### config.mk
export PLATFORM = asap7
export DESIGN_NAME = multiplier_iterative_flat
export DESIGN_NICKNAME = d
export VERILOG_FILES = /design/src/rtl/multiplier_iterative_if.sv /design/src/rtl/multiplier_iterative.sv /design/src/flat_wrapper.sv
export SDC_FILE = /design/constraint.sdc
export NUM_CORES = 1
export LEC_CHECK = 0
export BUFFER_PORTS_ARGS = -buffer_cell BUFx2_ASAP7_75t_R
export CORE_ASPECT_RATIO = 0.6
export CORE_MARGIN = 1
export CORE_UTILIZATION = 60
export CORNER = BC
export DETAILED_ROUTE_END_ITERATION = 10
export HOLD_SLACK_MARGIN = 6.0
export PLACE_DENSITY = 0.82
export SETUP_SLACK_MARGIN = 2.0
export SLEW_MARGIN = 30
export SYNTH_ARGS = -nofsm -noshare
export SYNTH_HDL_FRONTEND = slang
export SYNTH_SLANG_ARGS = --single-unit
export TNS_END_PERCENT = 5
### constraint.sdc
# times in ps, capacitances in fF
create_clock -name clk -period 1720 [get_ports clk]
set_input_delay 172 -clock clk [delete_from_list [all_inputs] [get_ports clk]]
set_output_delay 172 -clock clk [all_outputs]
set_load 0.5 [all_outputs]
### src/rtl/multiplier_iterative_if.sv
// Request/result bundle between a requester and the iterative multiplier.
interface multiplier_iterative_if #(
   parameter int WIDTH = 32
);
   logic               mult_begin;
   logic               is_signed;
   logic [WIDTH-1:0]   operand1;
   logic [WIDTH-1:0]   operand2;
   logic [2*WIDTH-1:0] product;
   logic               mult_end;
   logic               busy;

   modport master (
      output mult_begin, is_signed, operand1, operand2,
      input  product, mult_end, busy
   );

   modport slave (
      input  mult_begin, is_signed, operand1, operand2,
      output product, mult_end, busy
   );
endinterface

### src/rtl/multiplier_iterative.sv
// Iterative shift-add multiplier, STEP multiplier bits retired per clock.
// Define MULT_EARLY_TERM_EN to finish as soon as the remaining multiplier bits are zero.
module multiplier_iterative #(
   parameter int WIDTH = 32,
   parameter int STEP  = 1
) (
   input logic                   clk,
   input logic                   resetn,
   multiplier_iterative_if.slave bus
);
   localparam int N  = WIDTH / STEP;
   localparam int CW = $clog2(N + 1);

   typedef enum logic [1:0] {
      IDLE,
      BUSY,
      DONE
   } state_e;

   state_e               state_q, state_d;
   logic                 sign_q, sign_d;
   logic [2*WIDTH-1:0]   mcand_q, mcand_d;
   logic [WIDTH-1:0]     mplier_q, mplier_d;
   logic [2*WIDTH-1:0]   acc_q, acc_d;
   logic [CW-1:0]        cnt_q, cnt_d;
   logic [2*WIDTH-1:0]   product_q, product_d;
   logic                 mult_end_q, mult_end_d;

   logic [WIDTH-1:0]     abs1, abs2;
   logic [2*WIDTH-1:0]   pp, acc_sum;
   logic [WIDTH-1:0]     mplier_nx;
   logic                 last;

   always_comb begin
      state_d    = state_q;
      sign_d     = sign_q;
      mcand_d    = mcand_q;
      mplier_d   = mplier_q;
      acc_d      = acc_q;
      cnt_d      = cnt_q;
      product_d  = product_q;
      mult_end_d = mult_end_q;

      abs1 = (bus.is_signed && bus.operand1[WIDTH-1]) ? -bus.operand1 : bus.operand1;
      abs2 = (bus.is_signed && bus.operand2[WIDTH-1]) ? -bus.operand2 : bus.operand2;

      // multiplicand times the low STEP multiplier bits
      pp = '0;
      for (int j = 0; j < STEP; j++) begin
         if (mplier_q[j]) pp = pp + (mcand_q << j);
      end
      acc_sum   = acc_q + pp;
      mplier_nx = mplier_q >> STEP;

`ifdef MULT_EARLY_TERM_EN
      last = (mplier_nx == '0) || (cnt_q == CW'(N - 1));
`else
      last = (cnt_q == CW'(N - 1));
`endif

      unique case (state_q)
         IDLE: begin
            if (bus.mult_begin) begin
               sign_d   = bus.is_signed &
                          (bus.operand1[WIDTH-1] ^ bus.operand2[WIDTH-1]);
               mcand_d  = {{WIDTH{1'b0}}, abs1};
               mplier_d = abs2;
               acc_d    = '0;
               cnt_d    = '0;
               state_d  = BUSY;
            end
         end
         BUSY: begin
            acc_d    = acc_sum;
            mcand_d  = mcand_q << STEP;
            mplier_d = mplier_nx;
            cnt_d    = cnt_q + 1'b1;
            if (last) begin
               product_d  = sign_q ? -acc_sum : acc_sum;
               mult_end_d = 1'b1;
               state_d    = DONE;
            end
         end
         DONE: begin
            if (!bus.mult_begin) begin
               mult_end_d = 1'b0;
               state_d    = IDLE;
            end
         end
         default: state_d = IDLE;
      endcase
   end

   always_ff @(posedge clk) begin
      if (!resetn) begin
         state_q    <= IDLE;
         sign_q     <= 1'b0;
         mcand_q    <= '0;
         mplier_q   <= '0;
         acc_q      <= '0;
         cnt_q      <= '0;
         product_q  <= '0;
         mult_end_q <= 1'b0;
      end else begin
         state_q    <= state_d;
         sign_q     <= sign_d;
         mcand_q    <= mcand_d;
         mplier_q   <= mplier_d;
         acc_q      <= acc_d;
         cnt_q      <= cnt_d;
         product_q  <= product_d;
         mult_end_q <= mult_end_d;
      end
   end

   assign bus.product  = product_q;
   assign bus.mult_end = mult_end_q;
   assign bus.busy     = (state_q == BUSY);
endmodule
### src/flat_wrapper.sv
// flat-port wrapper written by rule: the top's interface ports become plain ports
module multiplier_iterative_flat 
#(
   parameter int WIDTH = 32,
   parameter int STEP  = 1
)
  (clk, resetn, bus_mult_begin, bus_is_signed, bus_operand1, bus_operand2, bus_product, bus_mult_end, bus_busy);
  multiplier_iterative_if #(.WIDTH(WIDTH)) bus_i ();
  input logic clk;
  input logic resetn;
  input wire logic [$bits(bus_i.mult_begin)-1:0] bus_mult_begin;
  input wire logic [$bits(bus_i.is_signed)-1:0] bus_is_signed;
  input wire logic [$bits(bus_i.operand1)-1:0] bus_operand1;
  input wire logic [$bits(bus_i.operand2)-1:0] bus_operand2;
  output wire logic [$bits(bus_i.product)-1:0] bus_product;
  output wire logic [$bits(bus_i.mult_end)-1:0] bus_mult_end;
  output wire logic [$bits(bus_i.busy)-1:0] bus_busy;
  assign bus_i.mult_begin = bus_mult_begin;
  assign bus_i.is_signed = bus_is_signed;
  assign bus_i.operand1 = bus_operand1;
  assign bus_i.operand2 = bus_operand2;
  assign bus_product = bus_i.product;
  assign bus_mult_end = bus_i.mult_end;
  assign bus_busy = bus_i.busy;
  multiplier_iterative #(.WIDTH(WIDTH), .STEP(STEP)) u_core (.clk(clk), .resetn(resetn), .bus(bus_i));
endmodule
==> impl_metrics.py, run 1 <==
metrics = {
    "logic_synthesis": {
        "post_synth.cell_area_avg_um2": 0.121,
        "yosysTopAreaCell": "DFFHQNx1",
        "ys_ff_latch": 234,
        "synth-main-ff-cell": "DFFHQNx1",
        "netlist.area_leader.share_pct": 20.0,
        "yosys_warnings": 1,
        "synth_area_leaders": "DFFHQNx1 (20%), XNOR2x2 (12%), AND2x2 (5.2%)",
        "synth_fp_nets": 2895,
        "ys_types": 57,
        "async_flop_share_pct": 0,
        "netlist_area_um2": 341,
        "syn_inst": 2826,
        "synth-seq-area-share_pct": 20.0,
    },
    "global_routing": {
        "grt_pass1_vias": 23651,
        "grt_use_m3_pct": 24.0,
        "grt_pass1_wl_um": 13000,
        "grt_overflow": 0,
        "grt_use_total_pct": 15.1,
        "use_m4_pct": 9.67,
        "m2_usage_pct": 38.8,
        "grt_max_degree": 135,
        "grt_busiest_layer": "M2",
    },
    "route": {
        "wl_um": 8770,
        "wl_m2_um": 3120,
        "vias_per_cell": 9.53,
        "drc": 0,
        "drtIter0Drc": 969,
        "first_pass_iters": 6,
        "wire_per_inst_um": 3.00,
        "drt.antenna.violating_nets": 0,
        "route.m4.wl_um": 2020,
        "wl_m3_um": 3350,
        "num_vias": 27832,
    },
    "clock_tree": {
        "clk_pin_slew_ps": 15,
        "cts-htree-levels": 1,
        "tritoncts": "built",
        "postCtsSetupBuffers": 0,
        "clock_latency_ps": 68,
        "cts_buffer_depth": 3,
        "cts_hold_buf": 0,
        "cts_root_buf": "BUFx8",
        "cts_buffers": 14,
        "cts-resized-gates": 0,
        "numClockSinks": 234,
    },
    "critical_path": {
        "critPathTopFamily": "simple AND/OR/NAND/NOR gates",
        "cpPeakStageDelay_ps": 94,
        "worstSetupPathType": "flop to flop",
        "r2r_end": "u_core.bus.product[57]",
        "critPathSlowestCell": "DFFHQNx3",
        "arrival_ps": 733,
        "path_cells": "BUFx6f -> BUFx16f -> BUFx3 -> AOI21x1 -> OR3x1 -> AO33x2 -> OR4x2 -> OA211x2 -> AOI21x1 -> AO22x2 -> AND3x4 -> AND3x4 -> AND4x2 -> AND5x2 -> AND3x1 -> OR4x1 -> AND4x2",
        "path_max_fanout": 72,
        "start_kind": "flop",
        "required_ps": 1778,
        "path_buf_inv": 3,
        "reg2reg_depth": 17,
        "end_kind": "flop",
        "r2r-start": "u_core.mplier_q[0]",
        "rrSetupSlack_ps": 1046,
    },
    "power": {
        "p_clk_share_pct": 34.1,
        "switching_power_mw": 0.154,
        "leakage_nw": 245,
        "pwr-share-seq_pct": 43.9,
        "powerDensity_mw_per_mm2": 1500,
        "p_total_mw": 0.520,
        "internal_power_mw": 0.365,
        "ir_drop_mv": 1.00,
        "combPwrFrac_pct": 22.1,
        "switching_share_pct": 29.7,
    },
    "hold_path": {
        "hp-class": "flop to flop",
        "min_to": "u_core.mplier_q[28]",
        "worstHoldStart": "u_core.mplier_q[28]",
        "whs_path_depth": 2,
    },
    "floorplan": {
        "rows": 68,
        "die_width_um": 32.8,
        "core_area_um2": 564,
        "die_area_um2": 670,
        "initial_core_util_pct": 60.4,
        "io_pins": 134,
        "dieHeight_um": 20.5,
    },
    "placed_design": {
        "io_buffer_count": 133,
        "dp_hpwl_um": 6710,
        "place.gp.congestion": 0.685,
    },
    "layout": {
        "fill_cells": 2794,
        "diodes": 0,
        "area_growth_pct": 1.48,
        "drive_above_1_share_pct": 44.1,
        "num-nets-final": 2811,
    },
    "timing": {
        "slew_violations": 0,
        "final_hold_viol_count": 0,
        "relSlewSlack_pct": 29.3,
        "worstMarginPinSlew_ps": 226,
        "rsz0062_at_grt": "no",
        "fin_crit_sh_pct": 39.2,
        "clock_skew_ps": 7.78,
        "timing.fmax_mhz": 1480,
        "tns_ps": 0,
        "setup_viol": 0,
        "period_minus_slack_ps": 674,
    },
    "status": {
        "status": "finished, final reports clean",
    },
    "job": {
        "max_cap_violations": 0,
    },
}
[tightest hold or removal path, delay by kind of cell (launching register included)]
family / cells / cell delay, ps
flops: 1 / 37
compound gates: 1 / 17
simple gates: 1 / 6
[cell families (layout without fill, tap and decap cells)]
logic type / count (synthesis) / after routing / synth area share, %
flip-flops: 234 / 234 / 20.0
adder cells (fa/ha/maj): 51 / 51 / 1.99
AO/OA/AOI/OAI: 794 / 794 / 28.7
AND/OR/NAND/NOR: 995 / 995 / 27.2
buffers and inverters: 469 / 393 / 8.68
XOR/XNOR: 283 / 283 / 13.3
[placed cells by master, fill, tap and decap left out, types with 20 or more instances in the layout]
cell type	count
AO32x1	72
XNOR2x2	247
OAI22x1	39
AND3x1	81
AND2x2	202
OA21x2	165
OA211x2	72
INVx1	210
AO221x1	62
AO33x2	42
MAJx2	50
AND4x1	44
OR5x1	60
NOR2x1	152
NAND2x1	79
AOI21x1	77
OR2x2	134
AO31x2	23
AO211x2	23
DFFHQNx1	232
OR3x1	128
OR4x1	76
XOR2x2	31
OAI21x1	23
BUFx2	132
BUFx16f	20
AO21x1	151
[registers in the layout (all words and copies together) (netlist names)]
signal	flops
u_core.cnt_q	6
u_core.mcand_q	64
u_core.acc_q	64
u_core.state_q	2
u_core.sign_q	1
u_core.bus.mult_end	1
u_core.mplier_q	32
u_core.bus.product	64
[stage by stage]
stage                     util [%]  cells  hold slack (ps)  instance area, µm²  setup slack, ps
after floorplan                  -   2826             45.3                 341             1046
after global placement        59.6   2887             46.5                 336             1089
after detailed placement      59.8   2891             47.5                 337             1077
after CTS                     60.9   2915             48.1                 344             1075
after global routing          61.3   2921             48.8                 346             1042
final                         61.3   2921             48.2                 346             1046
[metal layers]
layer / share of wire, % / vias up
M1: - / 9985
M2: 36 / 14504
M3: 38 / 3002
M4: 23 / 284
M5: 1.9 / 57
M6: 1.2 / 0
M7: 0 / -
[how the worst max path moves through the flow]
stage	startpoint	end	slack [ps]	depth (start not counted)
finish	u_core.mplier_q[0]	u_core.bus.product[57]	1046	17
global route	u_core.mplier_q[0]	u_core.bus.product[59]	1042	17
CTS	u_core.mplier_q[0]	u_core.bus.product[57]	1075	16
detailed placement	u_core.mplier_q[0]	u_core.bus.product[57]	1077	16
global placement	u_core.mplier_q[0]	u_core.bus.product[57]	1089	16
floorplan	u_core.mplier_q[0]	u_core.bus.product[62]	1046	26
[power groups by stage]
stage	Clock [mW]	Sequential, mW	Combinational [mW]
6_report	0.177	0.228	0.115
5_1_grt	0.183	0.228	0.118
4_1_cts	0.177	0.228	0.111
3_5_place_dp	0	0.234	0.111
3_3_place_gp	0	0.234	0.109
2_1_floorplan	0	0.223	0.114
[final cells by class]
cell class,instances,area (µm²),share of cell area [%]
inverter,213,9.36,2.71
clock buffer,19,5.60,1.62
timing repair buffer,156,13.8,4.00
sequential,234,68.3,19.8
tap,171,4.99,1.44
clock inverter,5,0.744,0.215
multi-input combinational,2123,243,70.3
[cell usage after synthesis, types with 31 or more instances]
cell and number:
XNOR2x2 247, AND2x2 202, XOR2x2 31, NAND2x1 80, OR4x1 77, AO21x1 151, MAJx2 50, OR5x1 60
OAI22x1 39, AND4x1 44, AO33x2 42, AOI21x1 77, AO221x1 62, AO32x1 72, DFFHQNx1 234, OR3x1 128
OA211x2 72, BUFx2 230, NOR2x1 152, AND3x1 81, OR2x2 134, INVx1 212, OA21x2 165
Power figures use the tool's default switching activity.
==> run 2: changes to the inputs <==
clock period = 700 ps   (was 1720 ps; I/O delays follow)
==> impl_metrics.py, run 2 (synthesis gave the netlist of run 1 again) <==
metrics = {
    "timing": {
        "period_minus_slack_ps": 592,
        "timing.fmax_mhz": 1690,
        "setup_viol": 0,
        "rsz0062_at_grt": "no",
        "relSlewSlack_pct": 36.6,
        "fin_crit_sh_pct": 84.5,
        "slew_violations": 0,
        "worstMarginPinSlew_ps": 203,
        "final_hold_viol_count": 0,
        "clock_skew_ps": 6.57,
        "tns_ps": 0,
    },
    "clock_tree": {
        "cts_root_buf": "BUFx8",
        "postCtsSetupBuffers": 0,
        "cts_buffer_depth": 3,
        "numClockSinks": 234,
        "cts-resized-gates": 0,
        "clock_latency_ps": 65,
        "clk_pin_slew_ps": 14,
        "cts_hold_buf": 0,
        "tritoncts": "built",
        "cts_buffers": 13,
        "cts-htree-levels": 1,
    },
    "route": {
        "drc": 0,
        "vias_per_cell": 9.56,
        "num_vias": 27868,
        "wl_um": 8830,
        "drt.antenna.violating_nets": 0,
        "drtIter0Drc": 1101,
        "wire_per_inst_um": 3.03,
        "first_pass_iters": 6,
    },
    "power": {
        "p_total_mw": 1.23,
        "ir_drop_mv": 2.13,
        "powerDensity_mw_per_mm2": 3570,
        "leakage_nw": 244,
    },
    "layout": {
        "fill_cells": 2815,
        "num-nets-final": 2807,
        "register_area_um2": 68.3,
        "diodes": 0,
        "final_cell_mix": "XNOR2x2 (247), DFFHQNx1 (232), INVx1 (210)",
        "multi_input_area_um2": 243,
        "final_common_cell": "XNOR2x2",
        "drive_above_1_share_pct": 44.0,
        "area_growth_pct": 0.954,
    },
    "placed_design": {
        "dp_hpwl_um": 6720,
        "io_buffer_count": 133,
        "place.gp.congestion": 0.694,
    },
    "floorplan": {
        "initial_core_util_pct": 60.4,
        "die_area_um2": 670,
        "die_width_um": 32.8,
        "dieHeight_um": 20.5,
        "io_pins": 134,
        "rows": 68,
        "core_area_um2": 564,
    },
    "global_routing": {
        "grt_max_degree": 94,
        "grt_pass1_wl_um": 13200,
        "grt_use_total_pct": 15.3,
        "grt_pass1_vias": 23375,
        "grt_overflow": 0,
    },
    "critical_path": {
        "required_ps": 756,
        "start_kind": "flop",
        "arrival_ps": 648,
        "critPathTopFamily": "simple AND/OR/NAND/NOR gates",
        "critPathSlowestCell": "DFFHQNx3",
        "cpPeakStageDelay_ps": 78,
        "path_max_fanout": 84,
        "worstSetupPathType": "flop to flop",
        "crit_top_cell": "AND3x1",
        "path_cells": "BUFx6f -> BUFx3 -> OR5x1 -> AO33x2 -> OR4x1 -> OR2x2 -> AO211x2 -> OA31x2 -> NAND2x1 -> AND3x1 -> AND4x1 -> AND3x1 -> AO31x2 -> XNOR2x2 -> OA21x2",
        "end_kind": "flop",
        "path_buf_inv": 2,
    },
    "status": {
        "status": "finished, final reports clean",
    },
    "hold_path": {
        "hp-class": "input pin to flop",
    },
    "job": {
        "max_cap_violations": 0,
    },
}
-- run 2: cell types whose count changed in the layout (fill, tap and decap cells not counted), sizes merged --
| cell | change |
|---|---|
| BUF | -3 |
| INV | -3 |
-- run 2: per-stage QoR --
| stage | hold slack [ps] | setup WS, ps | cells | utilization (%) | cell area (µm²) |
|---|---|---|---|---|---|
| floorplan | 45.3 | 26.1 | 2826 | - | 341 |
| global placement | 46.6 | 155 | 2889 | 59.7 | 337 |
| detailed placement | 47.2 | 147 | 2892 | 59.9 | 338 |
| CTS | 33.1 | 152 | 2913 | 60.8 | 343 |
| global route | 33.7 | 133 | 2915 | 61.0 | 344 |
| finish | 35.7 | 108 | 2915 | 61.0 | 344 |
-- run 2: final cells by class --
| cell class | count | area share (%) |
|---|---|---|
| Sequential cell | 234 | 19.9 |
| Clock buffer | 19 | 1.47 |
| Multi-Input combinational cell | 2123 | 70.6 |
| Timing Repair Buffer | 153 | 3.76 |
| Inverter | 213 | 2.72 |
| Clock inverter | 2 | 0.114 |
| Tap cell | 171 | 1.45 |
-- run 2: worst paths after layout --
path	from	end	slack, ps	cells after the start
hold / removal	bus_operand1[0]	u_core.mcand_q[0]	36	3
setup / recovery	u_core.mplier_q[0]	u_core.bus.product[62]	108	15
setup reg to reg	u_core.mplier_q[0]	u_core.bus.product[62]	108	15
hold reg to reg	u_core.mplier_q[27]	u_core.mplier_q[27]	47	2
-- run 2: layer usage --
metal / GRT usage, % / wire length [µm] / vias to the layer above / share of wire, %
M7: 0 / 0 / - / 0
M6: 0.843 / 83 / 0 / 0.94
M5: 1.60 / 156 / 63 / 1.8
M4: 10.5 / 2080 / 285 / 24
M3: 24.0 / 3380 / 3000 / 38
M2: 39.0 / 3130 / 14547 / 35
M1: - / - / 9973 / -
-- run 2: worst register-to-register path, stage by stage (launching register included) --
cell	delay (ps)
DFFHQNx3	78
BUFx6f	42
BUFx3	120
OR5x1	55
AO33x2	41
OR4x1	36
OR2x2	21
AO211x2	17
OA31x2	21
NAND2x1	17
AND3x1	28
AND4x1	35
AND3x1	23
AO31x2	17
XNOR2x2	21
OA21x2	15
-- run 2: power breakdown --
group	internal [mW]	switching [mW]	leakage [nW]
clock network	0.205	0.185	5.13
logic	0.138	0.141	200
registers	0.523	0.0359	38.5
==> run 3: changes to the inputs <==
CORE_UTILIZATION = 57   (was 60)
clock period = 525 ps   (was 700 ps; I/O delays follow)
==> impl_metrics.py, run 3 (synthesis gave the netlist of run 1 again) <==
metrics = {
    "placed_design": {
        "preCtsSetupSlack_ps": 29.3,
        "dpl_cell_area_um2": 342,
        "dp_hpwl_um": 7050,
        "io_buffer_count": 133,
        "dp.cells": 2930,
        "place.gp.congestion": 0.697,
    },
    "timing": {
        "tns_ps": 0,
        "setup_viol": 0,
        "period_minus_slack_ps": 504,
        "worstMarginPinSlew_ps": 186,
        "setup_slack_ps": 20.9,
        "clock_skew_ps": 8.16,
        "fin_crit_sh_pct": 96.0,
        "final_hold_viol_count": 0,
        "rsz0062_at_grt": "no",
        "slew_violations": 0,
        "relSlewSlack_pct": 42.0,
        "fin_hold_ws_ps": 12.3,
        "timing.fmax_mhz": 1980,
    },
    "critical_path": {
        "r2r-start": "u_core.mplier_q[0]",
        "start_kind": "flop",
        "arrival_ps": 561,
        "rrSetupSlack_ps": 21,
        "cp-startpoint": "u_core.mplier_q[0]",
        "r2r_end": "u_core.bus.product[52]",
        "path_max_fanout": 66,
        "end_kind": "flop",
        "reg2reg_depth": 16,
        "worstSetupPathType": "flop to flop",
        "required_ps": 582,
    },
    "clock_tree": {
        "tritoncts": "built",
        "cts-htree-levels": 1,
        "cts_buffers": 14,
        "postCtsSetupBuffers": 0,
        "cts-resized-gates": 0,
        "clk_pin_slew_ps": 19,
        "cts_root_buf": "BUFx8",
        "numClockSinks": 234,
        "clock_latency_ps": 69,
        "cts_buffer_depth": 3,
        "cts_hold_buf": 0,
    },
    "global_routing": {
        "grt_use_total_pct": 14.9,
        "grt_overflow": 0,
        "grt_busiest_layer": "M2",
        "grt_max_degree": 97,
        "use_m4_pct": 10.9,
        "grt_use_m3_pct": 22.9,
        "grt_pass1_vias": 23607,
        "grt_pass1_wl_um": 13300,
        "m2_usage_pct": 37.6,
    },
    "floorplan": {
        "die_area_um2": 703,
        "die_width_um": 33.6,
        "core_area_um2": 587,
        "initial_core_util_pct": 58.1,
        "dieHeight_um": 20.9,
        "io_pins": 134,
        "rows": 69,
    },
    "power": {
        "internal_power_mw": 1.18,
        "powerDensity_mw_per_mm2": 4820,
        "pwr-share-seq_pct": 43.7,
        "combPwrFrac_pct": 23.7,
        "switching_power_mw": 0.496,
        "leakage_nw": 249,
        "ir_drop_mv": 3.30,
        "switching_share_pct": 29.5,
        "p_clk_share_pct": 32.6,
    },
    "layout": {
        "layoutNonFillerInstCount": 2956,
        "register_area_um2": 68.3,
        "fill_cells": 2921,
        "drive_above_1_share_pct": 45.1,
        "diodes": 0,
        "area_growth_pct": 2.27,
        "final_cell_mix": "XNOR2x2 (247), DFFHQNx1 (232), INVx1 (210)",
        "stdcell_area_um2": 348,
        "multi_input_area_um2": 244,
        "num-nets-final": 2845,
        "final_common_cell": "XNOR2x2",
    },
    "route": {
        "first_pass_iters": 5,
        "drt.antenna.violating_nets": 0,
        "wire_per_inst_um": 3.08,
        "drc": 0,
        "num_vias": 28186,
        "drtIter0Drc": 882,
        "vias_per_cell": 9.54,
        "wl_um": 9100,
    },
    "hold_path": {
        "min_to": "u_core.mcand_q[22]",
        "hp-class": "input pin to flop",
        "whs_path_depth": 3,
        "worstHoldStart": "bus_operand1[22]",
    },
    "job": {
        "max_cap_violations": 0,
    },
    "status": {
        "status": "finished, final reports clean",
    },
}
==> run 3: power by group through the flow <==
| stage | logic [mW] | clock network, mW | registers (mW) |
|---|---|---|---|
| floorplan | 0.385 | 0 | 0.730 |
| global placement | 0.384 | 0 | 0.755 |
| detailed placement | 0.389 | 0 | 0.756 |
| CTS | 0.390 | 0.546 | 0.735 |
| global route | 0.409 | 0.568 | 0.735 |
| finish | 0.398 | 0.547 | 0.735 |
==> run 3: worst max path at each step <==
| stage | end | cells past startpoint |
|---|---|---|
| detailed placement | u_core.bus.product[52] | 16 |
| global route | u_core.bus.product[52] | 16 |
| CTS | u_core.bus.product[56] | 16 |
| global placement | u_core.bus.product[56] | 16 |
| finish | u_core.bus.product[52] | 16 |
| floorplan | u_core.bus.product[57] | 26 |
==> run 3: cell type report <==
cell class	count	area share [%]
Inverter	213	2.69
Multi-Input combinational cell	2123	70.0
Sequential cell	234	19.6
Clock inverter	1	0.100
Timing Repair Buffer	190	4.57
Tap cell	173	1.45
Clock buffer	22	1.58
==> run 3: metal layers <==
metal | vias to the layer above | wire (µm)
M4 | 317 | 2160
M6 | 0 | 166
M3 | 3013 | 3440
M5 | 72 | 171
M7 | - | 0
M2 | 14732 | 3160
M1 | 10052 | -
==> run 3: worst max-delay path: stages, from the launching register on <==
cell and delay (ps):
DFFHQNx3 50, BUFx6f 21, BUFx6f 32, OR2x2 33, AO221x1 24, AO32x1 37
NAND2x1 15, XNOR2x2 27, AND4x2 34, AND5x2 31, AND5x2 29, AND4x1 33
AND4x1 33, AO21x1 19, XOR2x2 26, AO21x1 13, AND2x2 14
==> run 3: metrics by stage <==
| step | power (mW) | utilization (%) |
|---|---|---|
| after global placement | 1.14 | 58.2 |
| after detailed placement | 1.15 | 58.2 |
| after floorplan | 1.11 | - |
| final | 1.68 | 59.4 |
| after global routing | 1.71 | 59.4 |
| after CTS | 1.67 | 59.2 |
